Note: the PDK is modified. The flow below ran on ASAP7 with modified .lib files, in which the cells' delays, pin capacitances and power were randomly rescaled. The results are therefore not those of the original ASAP7. The other PDK files (.lef, .gds, wire RC) are unchanged.

--- config.mk ---
export PLATFORM = asap7
export DESIGN_NAME = sha256_block_engine
export DESIGN_NICKNAME = d
export VERILOG_FILES = /design/src/rtl/sha256_block_engine.sv
export SDC_FILE = /design/constraint.sdc
export NUM_CORES = 2
export LEC_CHECK = 0
export BUFFER_PORTS_ARGS = -buffer_cell BUFx2_ASAP7_75t_R
export CAP_MARGIN = 20
export CORE_UTILIZATION = 34
export CORNER = TC
export DETAILED_ROUTE_END_ITERATION = 12
export SETUP_SLACK_MARGIN = 2.0
export SLEW_MARGIN = 20
export SYNTH_ARGS = -nofsm -noshare
export SYNTH_HDL_FRONTEND = slang
export SYNTH_SLANG_ARGS = --single-unit
export TC_NLDM_LIB_FILES = /design/modified/asap7sc7p5t_AO_RVT_TT_nldm_211120.lib /design/modified/asap7sc7p5t_INVBUF_RVT_TT_nldm_220122.lib /design/modified/asap7sc7p5t_OA_RVT_TT_nldm_211120.lib /design/modified/asap7sc7p5t_SIMPLE_RVT_TT_nldm_211120.lib /design/modified/asap7sc7p5t_SEQ_RVT_TT_nldm_220123.lib
--- constraint.sdc ---
# times in ps, capacitances in fF
create_clock -name clk -period 2380 [get_ports clk]
set_input_delay 476 -clock clk [delete_from_list [all_inputs] [get_ports clk]]
set_output_delay 476 -clock clk [all_outputs]
set_load 2 [all_outputs]
--- src/rtl/sha256_block_engine.sv ---
// sha256_block_engine: iterative multi-block SHA-256 compression engine.
// Takes pre-padded 512-bit blocks over valid/ready, chains H across the
// blocks of one message and runs 64 rounds in 64/ROUNDS_PER_CYCLE cycles
// using a rolling 16-word message schedule window.
// Ports:
//   clk, rst_n            clock (rising edge), async active-low reset
//   blk_valid/blk_ready   block handshake; blk_data word W0 in [511:480]
//   blk_first, blk_last   load IV before compressing / emit digest after
//   digest_valid/ready    digest handshake, digest held until accepted
//   digest                {H0..H7}, H0 in the MSBs
//   busy                  high in every state except IDLE
// Optional: define SHA256_BLOCK_ENGINE_SHA224_EN to add input mode_224
// (sampled on a blk_first accept) selecting the SHA-224 IV and a
// {H0..H6, 32'h0} digest.
module sha256_block_engine #(
  parameter int unsigned ROUNDS_PER_CYCLE = 1
) (
  input  logic         clk,
  input  logic         rst_n,
  input  logic         blk_valid,
  output logic         blk_ready,
  input  logic [511:0] blk_data,
  input  logic         blk_first,
  input  logic         blk_last,
  output logic         digest_valid,
  input  logic         digest_ready,
  output logic [255:0] digest,
  output logic         busy
`ifdef SHA256_BLOCK_ENGINE_SHA224_EN
  ,
  input  logic         mode_224
`endif
);

  localparam int unsigned R = ROUNDS_PER_CYCLE;
  localparam logic [5:0] T_LAST = 6'(64 - R);

  if (!(R == 1 || R == 2 || R == 4)) begin : g_bad_rounds
    $error("sha256_block_engine: ROUNDS_PER_CYCLE must be 1, 2 or 4");
  end

  localparam logic [31:0] K [64] = '{
    32'h428a2f98, 32'h71374491, 32'hb5c0fbcf, 32'he9b5dba5, 32'h3956c25b, 32'h59f111f1, 32'h923f82a4, 32'hab1c5ed5,
    32'hd807aa98, 32'h12835b01, 32'h243185be, 32'h550c7dc3, 32'h72be5d74, 32'h80deb1fe, 32'h9bdc06a7, 32'hc19bf174,
    32'he49b69c1, 32'hefbe4786, 32'h0fc19dc6, 32'h240ca1cc, 32'h2de92c6f, 32'h4a7484aa, 32'h5cb0a9dc, 32'h76f988da,
    32'h983e5152, 32'ha831c66d, 32'hb00327c8, 32'hbf597fc7, 32'hc6e00bf3, 32'hd5a79147, 32'h06ca6351, 32'h14292967,
    32'h27b70a85, 32'h2e1b2138, 32'h4d2c6dfc, 32'h53380d13, 32'h650a7354, 32'h766a0abb, 32'h81c2c92e, 32'h92722c85,
    32'ha2bfe8a1, 32'ha81a664b, 32'hc24b8b70, 32'hc76c51a3, 32'hd192e819, 32'hd6990624, 32'hf40e3585, 32'h106aa070,
    32'h19a4c116, 32'h1e376c08, 32'h2748774c, 32'h34b0bcb5, 32'h391c0cb3, 32'h4ed8aa4a, 32'h5b9cca4f, 32'h682e6ff3,
    32'h748f82ee, 32'h78a5636f, 32'h84c87814, 32'h8cc70208, 32'h90befffa, 32'ha4506ceb, 32'hbef9a3f7, 32'hc67178f2
  };

  localparam logic [31:0] IV256 [8] = '{
    32'h6a09e667, 32'hbb67ae85, 32'h3c6ef372, 32'ha54ff53a,
    32'h510e527f, 32'h9b05688c, 32'h1f83d9ab, 32'h5be0cd19
  };

  typedef enum logic [1:0] {S_IDLE, S_ROUND, S_UPDATE, S_HOLD} state_t;

  function automatic logic [31:0] ror(input logic [31:0] x, input int unsigned n);
    return (x >> n) | (x << (32 - n));
  endfunction

  function automatic logic [31:0] ssig0(input logic [31:0] x);
    return ror(x, 7) ^ ror(x, 18) ^ (x >> 3);
  endfunction

  function automatic logic [31:0] ssig1(input logic [31:0] x);
    return ror(x, 17) ^ ror(x, 19) ^ (x >> 10);
  endfunction

  function automatic logic [31:0] bsig0(input logic [31:0] x);
    return ror(x, 2) ^ ror(x, 13) ^ ror(x, 22);
  endfunction

  function automatic logic [31:0] bsig1(input logic [31:0] x);
    return ror(x, 6) ^ ror(x, 11) ^ ror(x, 25);
  endfunction

  state_t        r_state;
  logic [5:0]    r_t;
  logic [31:0]   r_w [16];
  logic [31:0]   r_h [8];
  logic [31:0]   r_v [8];       // working variables a..h at index 0..7
  logic          r_last;
  logic          r_blk_ready;
  logic          r_digest_valid;
  logic [255:0]  r_digest;
  logic          r_busy;
`ifdef SHA256_BLOCK_ENGINE_SHA224_EN
  logic          r_mode224;
`endif

  logic [31:0]   w_win_next [16];
  logic [31:0]   w_nv [8];
  logic [31:0]   w_hnew [8];
  logic [31:0]   w_iv [8];
  logic [255:0]  w_digest;

  // R chained rounds plus the schedule words they consume.
  always_comb begin : b_round
    logic [31:0] ext [16+R];
    logic [31:0] t1;
    logic [31:0] t2;
    t1 = '0;
    t2 = '0;
    for (int unsigned i = 0; i < 16; i++) ext[i] = r_w[i];
    // Words beyond the window; ext[j] always holds W[t+j].
    for (int unsigned j = 0; j < R; j++)
      ext[16+j] = ssig1(ext[j+14]) + ext[j+9] + ssig0(ext[j+1]) + ext[j];
    for (int unsigned i = 0; i < 16; i++) w_win_next[i] = ext[i+R];
    for (int unsigned i = 0; i < 8; i++) w_nv[i] = r_v[i];
    for (int unsigned j = 0; j < R; j++) begin
      t1 = w_nv[7] + bsig1(w_nv[4]) + ((w_nv[4] & w_nv[5]) ^ (~w_nv[4] & w_nv[6]))
         + K[r_t + 6'(j)] + ext[j];
      t2 = bsig0(w_nv[0]) + ((w_nv[0] & w_nv[1]) ^ (w_nv[0] & w_nv[2]) ^ (w_nv[1] & w_nv[2]));
      w_nv[7] = w_nv[6];
      w_nv[6] = w_nv[5];
      w_nv[5] = w_nv[4];
      w_nv[4] = w_nv[3] + t1;
      w_nv[3] = w_nv[2];
      w_nv[2] = w_nv[1];
      w_nv[1] = w_nv[0];
      w_nv[0] = t1 + t2;
    end
  end

  // Chaining sum, digest packing and IV selection.
  always_comb begin
    for (int unsigned i = 0; i < 8; i++) w_hnew[i] = r_h[i] + r_v[i];
    w_digest = {w_hnew[0], w_hnew[1], w_hnew[2], w_hnew[3],
                w_hnew[4], w_hnew[5], w_hnew[6], w_hnew[7]};
    w_iv = IV256;
`ifdef SHA256_BLOCK_ENGINE_SHA224_EN
    if (r_mode224) w_digest[31:0] = 32'h0;
    if (mode_224) begin
      w_iv = '{32'hc1059ed8, 32'h367cd507, 32'h3070dd17, 32'hf70e5939,
               32'hffc00b31, 32'h68581511, 32'h64f98fa7, 32'hbefa4fa4};
    end
`endif
  end

  // Control FSM and datapath registers.
  always_ff @(posedge clk or negedge rst_n) begin
    if (!rst_n) begin
      r_state        <= S_IDLE;
      r_t            <= '0;
      r_last         <= 1'b0;
      r_blk_ready    <= 1'b0;
      r_digest_valid <= 1'b0;
      r_digest       <= '0;
      r_busy         <= 1'b0;
`ifdef SHA256_BLOCK_ENGINE_SHA224_EN
      r_mode224      <= 1'b0;
`endif
      for (int unsigned i = 0; i < 16; i++) r_w[i] <= '0;
      for (int unsigned i = 0; i < 8; i++) begin
        r_h[i] <= '0;
        r_v[i] <= '0;
      end
    end else begin
      case (r_state)
        S_IDLE: begin
          r_blk_ready <= 1'b1;
          if (blk_valid && r_blk_ready) begin
            for (int unsigned i = 0; i < 16; i++) r_w[i] <= blk_data[32*(15-i) +: 32];
            for (int unsigned i = 0; i < 8; i++) begin
              r_h[i] <= blk_first ? w_iv[i] : r_h[i];
              r_v[i] <= blk_first ? w_iv[i] : r_h[i];
            end
`ifdef SHA256_BLOCK_ENGINE_SHA224_EN
            if (blk_first) r_mode224 <= mode_224;
`endif
            r_last      <= blk_last;
            r_t         <= '0;
            r_state     <= S_ROUND;
            r_busy      <= 1'b1;
            r_blk_ready <= 1'b0;
          end
        end
        S_ROUND: begin
          r_w <= w_win_next;
          r_v <= w_nv;
          r_t <= r_t + 6'(R);
          if (r_t == T_LAST) r_state <= S_UPDATE;
        end
        S_UPDATE: begin
          r_h <= w_hnew;
          if (r_last) begin
            r_digest       <= w_digest;
            r_digest_valid <= 1'b1;
            r_state        <= S_HOLD;
          end else begin
            r_state     <= S_IDLE;
            r_busy      <= 1'b0;
            r_blk_ready <= 1'b1;
          end
        end
        S_HOLD: begin
          if (r_digest_valid && digest_ready) begin
            r_digest_valid <= 1'b0;
            r_state        <= S_IDLE;
            r_busy         <= 1'b0;
            r_blk_ready    <= 1'b1;
          end
        end
        default: r_state <= S_IDLE;
      endcase
    end
  end

  assign blk_ready    = r_blk_ready;
  assign digest_valid = r_digest_valid;
  assign digest       = r_digest;
  assign busy         = r_busy;

endmodule

--- asap7_excerpts/config.mk ---
# Some lines of asap7/config.mk
# A value set with ?= is a default, which the design's own settings replace.
export DONT_USE_CELLS          = *x1p*_ASAP7* *xp*_ASAP7*
export DONT_USE_CELLS          += SDF* ICG*
export MIN_ROUTING_LAYER       ?= M2
export MIN_CLK_ROUTING_LAYER   ?= M4
export MAX_ROUTING_LAYER       ?= M7
--- asap7_excerpts/tech.lef ---
# Some lines of asap7/lef/asap7_tech_1x_201209.lef
LAYER M2
  TYPE ROUTING ;
  DIRECTION HORIZONTAL ;
  WIDTH 0.018 ;
  PITCH 0.045 0.036 ;
END M2
LAYER M3
  TYPE ROUTING ;
  DIRECTION VERTICAL ;
  PITCH 0.036 ;
  WIDTH 0.018 ;
END M3
LAYER M4
  TYPE ROUTING ;
  DIRECTION HORIZONTAL ;
  PITCH 0.048 ;
  WIDTH 0.024 ;
END M4
LAYER M5
  TYPE ROUTING ;
  DIRECTION VERTICAL ;
  PITCH 0.048 ;
  WIDTH 0.024 ;
END M5
LAYER M6
  TYPE ROUTING ;
  DIRECTION HORIZONTAL ;
  PITCH 0.064 ;
  WIDTH 0.032 ;
END M6
LAYER M7
  TYPE ROUTING ;
  DIRECTION VERTICAL ;
  PITCH 0.064 ;
  WIDTH 0.032 ;
  TYPE ROUTING ;
  DIRECTION VERTICAL ;
END M7
# Some lines of asap7/lef/asap7sc7p5t_28_R_1x_220121a.lef
SITE asap7sc7p5t
  CLASS CORE ;
  SIZE 0.054 BY 0.270 ;
END asap7sc7p5t
--- asap7_excerpts/setRC.tcl ---
# Some lines of asap7/setRC.tcl
# kohm/um and fF/um, for estimates until the routed wires are extracted.
set_layer_rc -layer M2 -resistance 4.62311E-02 -capacitance 1.84542E-01
set_layer_rc -layer M3 -resistance 3.63251E-02 -capacitance 1.53955E-01
set_layer_rc -layer M4 -resistance 2.03083E-02 -capacitance 1.89434E-01
set_layer_rc -layer M5 -resistance 1.93005E-02 -capacitance 1.71593E-01
set_layer_rc -layer M6 -resistance 1.18619E-02 -capacitance 1.76146E-01
set_layer_rc -layer M7 -resistance 1.25311E-02 -capacitance 1.47030E-01
set_wire_rc -signal -resistance 3.23151E-02 -capacitance 1.73323E-01
set_wire_rc -clock -resistance 5.13971E-02 -capacitance 1.44549E-01
--- asap7_excerpts/modified/cells.lib ---
/* modified .lib: these are not the original PDK's values */
/* An excerpt, not the whole library; the values are the modified ones that the flow read. Cells:
   for some kinds of gate, the type with the most instances after synthesis. Some cells of the worst
   setup path after synthesis are included. Delay tables are given for some arcs of that path, cut
   to the rows and columns near its slews and loads. Of an arc's conditions, only those that set its
   delay on the path are kept. Further tables are examples, with their first few index points only.
   All files have the units and conditions of the first. Other cells, attributes and tables are
   omitted. */
/* /design/modified/asap7sc7p5t_AO_RVT_TT_nldm_211120.lib (modified) */
library (asap7sc7p5t_AO_RVT_TT_nldm_211120) {
  delay_model : table_lookup;
  capacitive_load_unit (1,ff);
  leakage_power_unit : "1pW";
  time_unit : "1ps";
  voltage_unit : "1V";
  input_threshold_pct_fall : 50;
  input_threshold_pct_rise : 50;
  nom_voltage : 0.7;
  output_threshold_pct_fall : 50;
  output_threshold_pct_rise : 50;
  slew_lower_threshold_pct_fall : 10;
  slew_lower_threshold_pct_rise : 10;
  slew_upper_threshold_pct_fall : 90;
  slew_upper_threshold_pct_rise : 90;
  lu_table_template (delay_template_7x7_x1) {
    variable_1 : input_net_transition;
    variable_2 : total_output_net_capacitance;
  }
  cell (AO221x1_ASAP7_75t_R) {
    area : 0.1458;
    pin (Y) {
      direction : output;
      function : "(A1 * A2) + (B1 * B2) + (C)";
      max_capacitance : 46.08;
      timing () {
        related_pin : "C";
        timing_sense : positive_unate;
        timing_type : combinational;
        when : "(A1 * !A2 * B1 * !B2)";
        cell_fall (delay_template_7x7_x1) {
          index_1 ("5, 10, 20");
          index_2 ("0.72, 1.44");
          values ( \
            "50.4574, 56.6202", \
            "52.588, 58.7779", \
            "56.8144, 63.0327" \
          );
        }
      }
    }
    pin (A1) {
      direction : input;
      capacitance : 0.476629;
    }
    pin (A2) {
      direction : input;
      capacitance : 0.441982;
    }
    pin (B1) {
      direction : input;
      capacitance : 0.523014;
    }
    pin (B2) {
      direction : input;
      capacitance : 0.489804;
    }
    pin (C) {
      direction : input;
      capacitance : 0.486475;
    }
  }
  cell (AOI21x1_ASAP7_75t_R) {
    area : 0.11664;
    leakage_power () {
      value : 172.664;
    }
    pin (Y) {
      direction : output;
      function : "(!A1 * !B) + (!A2 * !B)";
      max_capacitance : 23.04;
    }
    pin (A1) {
      direction : input;
      capacitance : 1.12365;
    }
    pin (A2) {
      direction : input;
      capacitance : 0.972922;
    }
    pin (B) {
      direction : input;
      capacitance : 1.14571;
    }
  }
}
/* /design/modified/asap7sc7p5t_INVBUF_RVT_TT_nldm_220122.lib (modified) */
library (asap7sc7p5t_INVBUF_RVT_TT_nldm_211120) {
  lu_table_template (delay_template_7x7_x1) {
    variable_1 : input_net_transition;
    variable_2 : total_output_net_capacitance;
  }
  cell (BUFx2_ASAP7_75t_R) {
    area : 0.0729;
    leakage_power () {
      value : 296.044;
    }
    pin (Y) {
      direction : output;
      function : "A";
      max_capacitance : 92.16;
      timing () {
        related_pin : "A";
        timing_sense : positive_unate;
        timing_type : combinational;
        cell_fall (delay_template_7x7_x1) {
          index_1 ("20, 40");
          index_2 ("5.76, 11.52");
          values ( \
            "37.4581, 48.9016", \
            "45.2857, 56.6554" \
          );
        }
      }
    }
    pin (A) {
      direction : input;
      capacitance : 0.737305;
    }
  }
  cell (INVx1_ASAP7_75t_R) {
    area : 0.04374;
    leakage_power () {
      value : 112.038;
    }
    pin (Y) {
      direction : output;
      function : "!A";
      max_capacitance : 46.08;
      timing () {
        related_pin : "A";
        timing_sense : negative_unate;
        timing_type : combinational;
        cell_rise (delay_template_7x7_x1) {
          index_1 ("5, 10");
          index_2 ("0.72, 1.44");
          values ( \
            "11.7422, 16.7301", \
            "14.7889, 19.747" \
          );
        }
      }
    }
    pin (A) {
      direction : input;
      capacitance : 0.595131;
    }
  }
}
/* /design/modified/asap7sc7p5t_OA_RVT_TT_nldm_211120.lib (modified) */
library (asap7sc7p5t_OA_RVT_TT_nldm_211120) {
  lu_table_template (delay_template_7x7_x1) {
    variable_1 : input_net_transition;
    variable_2 : total_output_net_capacitance;
  }
  power_lut_template (power_template_7x7_x1) {
    variable_1 : input_transition_time;
    variable_2 : total_output_net_capacitance;
  }
  cell (OA211x2_ASAP7_75t_R) {
    area : 0.11664;
    leakage_power () {
      value : 255.098;
    }
    pin (Y) {
      direction : output;
      function : "(A1 * B * C) + (A2 * B * C)";
      max_capacitance : 92.16;
      internal_power () {
        related_pin : "C";
        when : "(!A1 * A2 * B)";
        rise_power (power_template_7x7_x1) {
          index_1 ("5, 10");
          index_2 ("1.44, 2.88, 5.76");
          values ( \
            "0.184276, 0.190328, 0.198062", \
            "0.182345, 0.188535, 0.1968" \
          );
        }
      }
    }
    pin (A1) {
      direction : input;
      capacitance : 0.497854;
    }
    pin (A2) {
      direction : input;
      capacitance : 0.527246;
    }
    pin (B) {
      direction : input;
      capacitance : 0.401688;
    }
    pin (C) {
      direction : input;
      capacitance : 0.412543;
    }
  }
  cell (OA21x2_ASAP7_75t_R) {
    area : 0.10206;
    pin (Y) {
      direction : output;
      function : "(A1 * B) + (A2 * B)";
      max_capacitance : 92.16;
      timing () {
        related_pin : "B";
        timing_sense : positive_unate;
        timing_type : combinational;
        when : "(A1 * !A2)";
        cell_rise (delay_template_7x7_x1) {
          index_1 ("20, 40, 80");
          index_2 ("1.44, 2.88");
          values ( \
            "37.344, 42.7757", \
            "43.3569, 48.8547", \
            "52.3812, 58.0286" \
          );
        }
      }
    }
    pin (A1) {
      direction : input;
      capacitance : 0.565778;
    }
    pin (A2) {
      direction : input;
      capacitance : 0.596589;
    }
    pin (B) {
      direction : input;
      capacitance : 0.584107;
    }
  }
}
/* /design/modified/asap7sc7p5t_SIMPLE_RVT_TT_nldm_211120.lib (modified) */
library (asap7sc7p5t_SIMPLE_RVT_TT_nldm_211120) {
  lu_table_template (delay_template_7x7_x1) {
    variable_1 : input_net_transition;
    variable_2 : total_output_net_capacitance;
  }
  power_lut_template (power_template_7x7_x1) {
    variable_1 : input_transition_time;
    variable_2 : total_output_net_capacitance;
  }
  cell (AND2x2_ASAP7_75t_R) {
    area : 0.08748;
    leakage_power () {
      value : 293.581;
    }
    pin (Y) {
      direction : output;
      function : "(A * B)";
      max_capacitance : 92.16;
    }
    pin (A) {
      direction : input;
      capacitance : 0.642824;
    }
    pin (B) {
      direction : input;
      capacitance : 0.700008;
    }
  }
  cell (AND3x1_ASAP7_75t_R) {
    area : 0.08748;
    pin (Y) {
      direction : output;
      function : "(A * B * C)";
      max_capacitance : 46.08;
      timing () {
        related_pin : "A";
        timing_sense : positive_unate;
        timing_type : combinational;
        cell_rise (delay_template_7x7_x1) {
          index_1 ("40, 80, 160, 320");
          index_2 ("0.72, 1.44, 2.88, 5.76");
          values ( \
            "54.4509, 61.194, 72.7028, 93.5371", \
            "66.0475, 72.8042, 84.4073, 105.656", \
            "82.4175, 89.4161, 101.166, 122.306", \
            "104.825, 112.522, 124.887, 146.154" \
          );
        }
      }
    }
    pin (A) {
      direction : input;
      capacitance : 0.784374;
    }
    pin (B) {
      direction : input;
      capacitance : 0.73551;
    }
    pin (C) {
      direction : input;
      capacitance : 0.734546;
    }
  }
  cell (FAx1_ASAP7_75t_R) {
    area : 0.20412;
    pin (CON) {
      direction : output;
      function : "(!A * !B) + (!A * !CI) + (!B * !CI)";
      max_capacitance : 46.08;
    }
    pin (SN) {
      direction : output;
      function : "(A * B * !CI) + (A * !B * CI) + (!A * B * CI) + (!A * !B * !CI)";
      max_capacitance : 46.08;
      timing () {
        related_pin : "B";
        timing_sense : non_unate;
        timing_type : combinational;
        cell_rise (delay_template_7x7_x1) {
          index_1 ("20, 40, 80");
          index_2 ("2.88, 5.76");
          values ( \
            "88.6808, 147.531", \
            "95.7037, 154.514", \
            "110.887, 169.819" \
          );
        }
      }
    }
    pin (A) {
      direction : input;
      capacitance : 2.30197;
    }
    pin (B) {
      direction : input;
      capacitance : 2.51585;
    }
    pin (CI) {
      direction : input;
      capacitance : 1.88302;
    }
  }
  cell (MAJx2_ASAP7_75t_R) {
    area : 0.13122;
    leakage_power () {
      value : 357.887;
    }
    pin (Y) {
      direction : output;
      function : "(A * B) + (A * C) + (B * C)";
      max_capacitance : 92.16;
    }
    pin (A) {
      direction : input;
      capacitance : 0.752999;
    }
    pin (B) {
      direction : input;
      capacitance : 1.42091;
    }
    pin (C) {
      direction : input;
      capacitance : 1.20835;
    }
  }
  cell (NAND2x1_ASAP7_75t_R) {
    area : 0.08748;
    leakage_power () {
      value : 119.519;
    }
    pin (Y) {
      direction : output;
      function : "(!A) + (!B)";
      max_capacitance : 46.08;
      timing () {
        related_pin : "A";
        timing_sense : negative_unate;
        timing_type : combinational;
        cell_rise (delay_template_7x7_x1) {
          index_1 ("20, 40");
          index_2 ("0.72, 1.44, 2.88");
          values ( \
            "23.626, 28.1318, 36.8822", \
            "31.9972, 37.9804, 48.2178" \
          );
        }
      }
    }
    pin (A) {
      direction : input;
      capacitance : 1.109;
    }
    pin (B) {
      direction : input;
      capacitance : 1.10917;
    }
  }
  cell (NOR2x1_ASAP7_75t_R) {
    area : 0.08748;
    leakage_power () {
      value : 220.749;
    }
    pin (Y) {
      direction : output;
      function : "(!A * !B)";
      max_capacitance : 46.08;
    }
    pin (A) {
      direction : input;
      capacitance : 0.931265;
    }
    pin (B) {
      direction : input;
      capacitance : 0.945977;
    }
  }
  cell (NOR3x1_ASAP7_75t_R) {
    area : 0.16038;
    pin (Y) {
      direction : output;
      function : "(!A * !B * !C)";
      max_capacitance : 46.08;
      timing () {
        related_pin : "B";
        timing_sense : negative_unate;
        timing_type : combinational;
        cell_fall (delay_template_7x7_x1) {
          index_1 ("20, 40");
          index_2 ("0.72, 1.44");
          values ( \
            "16.0527, 18.7788", \
            "21.3336, 24.8356" \
          );
        }
      }
    }
    pin (A) {
      direction : input;
      capacitance : 1.22373;
    }
    pin (B) {
      direction : input;
      capacitance : 1.18874;
    }
    pin (C) {
      direction : input;
      capacitance : 1.14874;
    }
  }
  cell (OR2x2_ASAP7_75t_R) {
    area : 0.08748;
    pin (Y) {
      direction : output;
      function : "(A) + (B)";
      max_capacitance : 92.16;
      timing () {
        related_pin : "A";
        timing_sense : positive_unate;
        timing_type : combinational;
        cell_fall (delay_template_7x7_x1) {
          index_1 ("10, 20, 40");
          index_2 ("1.44, 2.88");
          values ( \
            "33.2998, 37.9215", \
            "36.8137, 41.4383", \
            "43.0878, 47.7514" \
          );
        }
      }
    }
    pin (A) {
      direction : input;
      capacitance : 0.486448;
    }
    pin (B) {
      direction : input;
      capacitance : 0.499933;
    }
  }
  cell (OR3x1_ASAP7_75t_R) {
    area : 0.08748;
    leakage_power () {
      value : 230.173;
    }
    pin (Y) {
      direction : output;
      function : "(A) + (B) + (C)";
      max_capacitance : 46.08;
    }
    pin (A) {
      direction : input;
      capacitance : 0.567849;
    }
    pin (B) {
      direction : input;
      capacitance : 0.53094;
    }
    pin (C) {
      direction : input;
      capacitance : 0.531214;
    }
  }
  cell (TIEHIx1_ASAP7_75t_R) {
    area : 0.04374;
    leakage_power () {
      value : 1.23633;
    }
    pin (H) {
      direction : output;
      function : "1";
    }
  }
  cell (XNOR2x2_ASAP7_75t_R) {
    area : 0.16038;
    leakage_power () {
      value : 465.978;
    }
    pin (Y) {
      direction : output;
      function : "(A * B) + (!A * !B)";
      max_capacitance : 92.16;
      timing () {
        related_pin : "A";
        timing_sense : positive_unate;
        timing_type : combinational;
        when : "B";
        cell_fall (delay_template_7x7_x1) {
          index_1 ("5, 10, 20");
          index_2 ("1.44, 2.88");
          values ( \
            "35.7641, 40.5984", \
            "37.5212, 42.3479", \
            "40.8756, 45.7468" \
          );
        }
      }
      internal_power () {
        related_pin : "B";
        when : "!A";
        rise_power (power_template_7x7_x1) {
          index_1 ("5, 10");
          index_2 ("1.44, 2.88");
          values ( \
            "0.553351, 0.562208", \
            "0.548877, 0.557367" \
          );
        }
      }
    }
    pin (A) {
      direction : input;
      capacitance : 1.30336;
    }
    pin (B) {
      direction : input;
      capacitance : 1.26007;
    }
  }
}
/* /design/modified/asap7sc7p5t_SEQ_RVT_TT_nldm_220123.lib (modified) */
library (asap7sc7p5t_SEQ_RVT_TT_nldm_220123) {
  lu_table_template (delay_template_7x7) {
    variable_1 : input_net_transition;
    variable_2 : total_output_net_capacitance;
  }
  power_lut_template (passive_power_template_7x1) {
    variable_1 : input_transition_time;
  }
  cell (DFFASRHQNx1_ASAP7_75t_R) {
    area : 0.37908;
    leakage_power () {
      value : 620.393;
    }
    pin (QN) {
      direction : output;
      function : "IQN";
      max_capacitance : 46.08;
      timing () {
        related_pin : "CLK";
        timing_sense : non_unate;
        timing_type : rising_edge;
        cell_fall (delay_template_7x7) {
          index_1 ("5, 10, 20");
          index_2 ("2.88, 5.76");
          values ( \
            "65.1996, 78.2259", \
            "66.877, 79.9033", \
            "70.137, 83.1656" \
          );
        }
      }
    }
    pin (CLK) {
      direction : input;
      capacitance : 0.495302;
      internal_power () {
        when : "(!D * !RESETN * !SETN * !QN)";
        rise_power (passive_power_template_7x1) {
          index_1 ("5, 10, 20");
          values ( \
            "0.413872, 0.409367, 0.401803" \
          );
        }
      }
    }
    pin (D) {
      direction : input;
      capacitance : 0.600997;
    }
    pin (RESETN) {
      direction : input;
      capacitance : 0.791575;
    }
    pin (SETN) {
      direction : input;
      capacitance : 1.15501;
    }
    ff (IQN,IQNN) {
      clear : "!SETN";
      clocked_on : "CLK";
      next_state : "!D";
      preset : "!RESETN";
    }
  }
}
Results with the modified .lib:
# Yosys cells after proc, flatten, opt, wreduce, memory -nomap -nowiden
# Memory sizes are Yosys's and may differ from the RTL's.
# Cells that the tools add are included.
# word_totals
out_inout_bits	259
regBits	1292
romBits	2048
memories	1
elab_cells	144
input_bits	518
# memory_table
memory	words	word_bits	read_ports	rd_clocked_by_memory_dff	wr	line_no	rtl
(no name shown)	64	32	1	0	0	115	+ K[r_t + 6'(j)] + ext[j];
# op_classes
n_bitwise	28
n_eq_ne	9
order_cmp	1
reduce_logical	15
mux	32
n_addsub	19
# ops
op	n
case mux 256 bit (2 select lines)	2
case mux 512 bit (2 select lines)	1
adder 32 bit	18
2-to-1 mux 512 bit	1
2-to-1 mux 32 bit	10
bitwise XOR 32 bit	9
2-to-1 mux 256 bit	1
bitwise AND 32 bit	5
inverter 32 bit	1
OR 10 x 32 -> 32 bit	1
OR 13 x 32 -> 32 bit	1
OR 14 x 32 -> 32 bit	1
OR 15 x 32 -> 32 bit	1
OR 19 x 32 -> 32 bit	1
OR 21 x 32 -> 32 bit	1
OR 25 x 32 -> 32 bit	1
OR 26 x 32 -> 32 bit	1
OR 30 x 32 -> 32 bit	1
OR 7 x 32 -> 32 bit	1
bitwise XOR 32 x 22 -> 32 bit	1
bitwise XOR 32 x 29 -> 32 bit	1
case mux 6 bit (2 select lines)	1
inequality test 2 bit, second input constant	5
AND reduction 3 bit	3
18 further kinds	35

# Longest topological paths before layout
# depth
depth_word	9
depth_mapped	38
depth_no_buf	34

# Least setup slack after synthesis
# Ideal clock, no wire load.
# synth_path
path_kind	register to register
from	reg r_t[3]
to	reg r_v[255] (netlist bit)
path_buffers	4
required_time_ps	2371.8
period_less_slack_ps	1910.9
setup_slack_ps	469.1
setup_ps	8.2
arrival_ps	1902.7
path_stages_with_launch	36
cell_sequence	DFFASRHQNx1 -> BUFx3 -> BUFx2 -> BUFx2 -> BUFx2 -> NAND2x1 -> OA21x2 -> OAI22x1 -> AO22x1 -> OR2x2 -> FAx1 -> AND3x1 -> FAx1 -> NAND2x1 -> AOI211x1 -> OR3x1 -> AO21x1 -> AO21x1 -> OAI21x1 -> XNOR2x2 -> INVx1 -> FAx1 -> XOR2x2 -> OR2x2 -> NOR3x1 -> AO221x1 -> AO21x1 -> MAJx2 -> MAJx2 -> AO21x1 -> MAJx2 -> MAJx2 -> MAJx2 -> MAJx2 -> XNOR2x2 -> AO222x2
# synth_via
elab_chain_cells	8
# synth_lines
element	line_no	rtl
start: declaration	81	logic [5:0] r_t;
start signal: assignment	184	r_t <= r_t + 6'(R);
inverter 6 -> 7 bit (implied by the code)	115	
memory read (64 x 32 bit)	--	
2-to-1 mux 32 bit (implied by the code) (2 in series)	115	
adder 32 bit (2 in series)	115	
adder 32 bit	124	w_nv[0] = t1 + t2;
case mux 256 bit (2 select lines)	162	case (r_state)
end signal: indexed assignment	169	r_v[i] <= blk_first ? w_iv[i] : r_h[i];
end signal: assignment	183	r_v <= w_nv;
end: declaration	84	logic [31:0] r_v [8];
# No other way between the ends. The select of a mux whose other input is x is not followed.
# A chain may end at the register's enable or synchronous reset.

# Worst setup path in the final report
# layout_path
from	reg r_t[0]
to	reg r_v[255] (netlist bit)
# Same word-level chain as after synthesis.

# Use of the excerpt's cells after synthesis
# synth_cells_by_type
lib_cell	n	area_um2
DFFASRHQNx1	1292	489.771
INVx1	934	40.853
NAND2x1	868	75.933
OA211x2	773	90.163
XNOR2x2	672	107.775
AOI21x1	645	75.233
BUFx2	630	45.927
OA21x2	397	40.518
MAJx2	326	42.778
OR3x1	308	26.944
FAx1	213	43.478
NOR2x1	197	17.234
AND2x2	173	15.134
OR2x2	168	14.697
AND3x1	87	7.611
AO221x1	57	8.311
NOR3x1	8	1.283
TIEHIx1	1	0.044
types not in the excerpt (30)	1441	183.154
total	9190	1326.838

# Slew, load and delay along the worst setup path after synthesis
# Ideal clock, no wire load.
# synth_path_start
path_kind	register to register
launch_clock_arrival_ps	0.0
# synth_path_arcs
lib_cell	pins	edges	input_slew_ps	fanout	output_load_fF	cell_delay_ps	out_arrival_ps
DFFASRHQNx1	CLK to QN	rise to fall	0.0	4	3.28	65.3	65.3
BUFx3	A to Y	fall to fall	39.5	10	9.33	44.9	110.3
BUFx2	A to Y	fall to fall	30.2	10	7.99	45.8	156.1
BUFx2	A to Y	fall to fall	36.5	10	8.25	48.8	204.9
BUFx2	A to Y	fall to fall	37.6	10	6.79	46.4	251.3
NAND2x1	A to Y	fall to rise	32.1	5	2.51	41.3	292.6
OA21x2	B to Y	rise to rise	49.1	1	1.00	43.7	336.3
OAI22x1	B1 to Y	rise to fall	17.2	1	0.40	16.9	353.2
AO22x1	B1 to Y	fall to fall	28.9	1	0.49	53.5	406.7
OR2x2	A to Y	fall to fall	17.2	1	2.52	39.3	446.0
FAx1	B to SN	fall to rise	20.0	3	3.53	101.9	548.0
AND3x1	A to Y	rise to rise	128.5	1	1.88	86.4	634.4
(+12 left out)	--	--	--	--	--	--	--
NOR3x1	B to Y	rise to fall	22.1	1	0.49	15.7	1409.1
AO221x1	C to Y	fall to fall	16.5	1	0.58	54.1	1463.2
AO21x1	B to Y	fall to fall	19.8	2	2.51	54.2	1517.4
MAJx2	C to Y	fall to fall	36.7	1	1.21	41.1	1558.5
MAJx2	C to Y	fall to fall	15.0	3	2.41	37.8	1596.3
AO21x1	A1 to Y	fall to fall	20.1	2	2.50	53.9	1650.2
MAJx2	C to Y	fall to fall	36.6	1	1.21	41.0	1691.2
MAJx2	C to Y	fall to fall	15.8	2	2.33	37.8	1729.0
MAJx2	C to Y	fall to fall	19.8	1	1.21	35.9	1764.9
MAJx2	C to Y	fall to fall	14.6	1	1.30	34.5	1799.4
XNOR2x2	A to Y	fall to fall	15.3	1	0.59	36.5	1835.9
AO222x2	C1 to Y	fall to fall	12.2	1	0.60	66.8	1902.7
# synth_capture
arrival_ps	1902.7
required_time_ps	2371.8
setup_slack_ps	469.1

Results with the modified .lib:
==> metrics.md <==
| Metric | Value |
|---|---|
| CP Depth | `32` |
| TritonCTS clock tree | `built` |
| Share of layout cells above drive strength 1 | `0.3639` |
| Max Cap Viol | `0` |
| Ys async rst share | `1.000` |
| Crit path buffers/inverters | `4` |
| Dpl hpwl | `33.80 mm` |
| Core Area | `3893 sq um` |
| First-pass GRT wire length | `60.35 mm` |
| Die Footprint | `a little over 4000 sq um` |
| Worst Max-Slew Pin Slew | `between 200 and 300 ps` |
| FF-to-FF setup slack | `234 ps` |
| I/O pin total | `777` |
| Synth top area share | `0.3691` |
| Most numerous cell in the Yosys netlist | `DFFASRHQNx1` |
| Status | `finished clean` |
| Sequential share of the synthesized area | `0.3691` |
| Max Fclk | `0.4659 GHz` |
| Final-stage net count | `11.58k` |
| Required @ worst endpoint | `2524 ps` |
| Drt drc | `0` |
| Clk buf depth | `4` |
| Avg Inst Size Synth | `0.1444 sq um` |
| DR iter-0 viols | `around 3.4k` |
| Chip Width | `around 64 microns` |
| Drt wl/cell | `3.775 microns` |
| Critical Path AT | `2290 ps` |
| Congestion Overflow GR | `0` |
| Via Count | `100.7k` |
| Clk pin slew, worst setup/hold paths | `about 24 ps` |
| Final period util | `0.9018` |
| Post-layout minimum cycle time | `~2100 ps` |
| Routability cong. | `0.6388` |
| Antenna diodes | `0` |
| Fin. Hold Viols | `0` |
| M3 wire length | `21.02 mm` |
| Synthesized instance count | `9190` |
| Post-CTS Hold Fix Bufs | `0` |
| Clock latency on the worst-skew pair | `159 ps` |
| Placement row count | `between 200 and 250` |
| Final Skew | `~21 ps` |
| Setup TNS | `0 ps` |
| Dominant cell type by area after synthesis | `DFFASRHQNx1` |
| Die Y | `around 64 microns` |
| Pin count of the biggest net entering global routing | `around 150` |
| Synth top area cells | `DFFASRHQNx1 (37%), XNOR2x2 (8.1%), OA211x2 (6.8%)` |
| Worst min-delay path category | `reg -> reg` |
| Critical Path Sink | `r_v[255]$_DFFE_PN0P_` |
| Synth Warn # | `1` |
| Worst Setup Start Kind | `register` |
| Slew HR | `0.08983` |
| FILL cells | `18.39k` |
| Max Slew Vio Count | `0` |
| RSZ-0062 raised after global routing | `false` |
| CP delay by family, top | `compound AO/OA/AOI/OAI gates` |
| Most used DFF post-synth | `DFFASRHQNx1` |
| DRT Pass-1 Iters | `6` |
| CP Max Fanout | `48` |
| Synth Cell Area | `1327 sq um` |
| Sink Count | `around 1.3k` |
| Vias per inst | `8.683` |
| DRT antenna net count | `0` |
| Largest stage delay, worst path | `156 ps` |
| Seq cells post-synth | `~1.3k` |
| DRT M2 WL | `15.20 mm` |
| CP max-delay cell | `FAx1` |
| Buffers added on ports | `776` |
| Clock buffer count from CTS | `70` |
| Vias in the first global route | `84.94k` |
| Root Buffer | `BUFx16f` |
| CP endpoint kind | `register` |
| Post-CTS setup buffer count | `0` |
| Routed wl M4 | `6.348 mm` |
| Synth cell count leaders | `DFFASRHQNx1 (1292), INVx1 (934), NAND2x1 (868)` |
| Setup CP Type | `reg -> reg` |
| Reg2Reg Depth | `32` |
| Count of cell types in the netlist | `48` |
| Most frequent CP cell | `MAJx2` |
| Reg-to-reg startpoint | `r_t[0]$_DFFE_PN0P_` |
| Gr usage total | `0.1206` |
| Routed WL | `43.76 mm` |
| Final setup viols | `0` |
| Area delta synth->final | `10.92%` |
| Setup crit start | `r_t[0]$_DFFE_PN0P_` |
| PostCTS Resize Cnt | `0` |
| Starting Density | `0.3408` |
| Htree depth | `3` |
| Worst reg2reg endpoint | `r_v[255]$_DFFE_PN0P_` |
==> state kept, by name, summed over array words and instances, names as in the netlist <==
register and flops:
b_round.ext 512, blk_ready 1, busy 1, digest 256
digest_valid 1, r_h 256, r_last 1, r_state 2
r_t 6, r_v 256
==> how the worst min path moves through the flow <==
stage	from	endpoint	slack [ps]	cells after the start
5_1_grt	r_v[66]$_DFFE_PN0P_	r_v[34]$_DFFE_PN0P_	63	1
3_5_place_dp	r_h[255]$_DFFE_PN0P_	r_h[255]$_DFFE_PN0P_	62	1
2_1_floorplan	r_h[255]$_DFFE_PN0P_	r_h[255]$_DFFE_PN0P_	59	1
6_report	r_v[66]$_DFFE_PN0P_	r_v[34]$_DFFE_PN0P_	60	1
3_3_place_gp	r_h[255]$_DFFE_PN0P_	r_h[255]$_DFFE_PN0P_	61	1
4_1_cts	r_v[66]$_DFFE_PN0P_	r_v[34]$_DFFE_PN0P_	60	1
==> through the flow <==
stage	utilization	hold slack (ps)	std cells	setup slack, ps	area [sq um]
CTS	0.3760	59.99	11566	257.0	1464
global placement	0.3666	60.74	11440	302.6	1427
floorplan	-	59.05	10481	469.1	1383
global route	0.3780	62.53	11593	173.4	1472
finish	0.3780	59.71	11593	233.7	1472
detailed placement	0.3667	61.98	11447	273.8	1428
==> routing by layer <==
metal,part of all wire,up-vias,global-route usage
M1,-,33039,-
M5,0.027,23,0.02051
M2,0.35,58176,0.2805
M3,0.48,8659,0.2406
M6,0.00021,8,0.00001473
M4,0.15,756,0.04875
M7,0.000091,-,0.00009218
==> area by class of cell <==
type                    count  area, sq um  area share
flip-flops and latches   1292        489.8      0.3328
well taps                 695        20.27     0.01377
tie cells                1292        56.51     0.03840
clock inverters            32        4.214    0.002863
inverters                 936        41.10     0.02793
clock buffers              87        31.87     0.02166
multi-input cells        6326        749.7      0.5094
repair buffers            933        78.27     0.05318
==> placed cells by master, fill, tap and decap left out, types with 20 or more instances in the layout <==
| cell type | instances |
|---|---|
| DFFASRHQNx1 | 1292 |
| TIEHIx1 | 1292 |
| INVx1 | 939 |
| NAND2x1 | 867 |
| BUFx2 | 784 |
| OA211x2 | 773 |
| XNOR2x2 | 672 |
| AOI21x1 | 645 |
| AO21x1 | 519 |
| OA21x2 | 397 |
| MAJx2 | 326 |
| OR3x1 | 308 |
| XOR2x2 | 271 |
| FAx1 | 213 |
| NOR2x1 | 196 |
| AND2x2 | 173 |
| OR2x2 | 168 |
| AOI22x1 | 136 |
| OAI22x1 | 131 |
| AND3x1 | 87 |
| BUFx3 | 83 |
| OAI21x1 | 74 |
| BUFx24 | 74 |
| AO221x1 | 57 |
| AO32x1 | 47 |
| BUFx6f | 44 |
| AO222x2 | 35 |
| OR4x1 | 30 |
| AO22x1 | 28 |
| OA222x2 | 27 |
| OA22x2 | 26 |
| AND4x1 | 21 |
| OA31x2 | 20 |
==> kinds of logic (layout without fill, tap and decap cells) <==
logic type                 count (synthesis)  count (layout)  share of synthesized area
and+or+nand+nor                         1881            1881                     0.1260
other                                      1            1292                 0.00003297
adders and majority gates                539             539                    0.06501
buffers and inverters                   1571            1988                    0.06592
AOI/OAI and AO/OA                       2960            2960                     0.2596
xor gates and xnor gates                 946             946                     0.1144
DFF                                     1292            1292                     0.3691
Power is not shown: default switching activity piles up to over one toggle a cycle in this logic, so the estimate is an artifact.
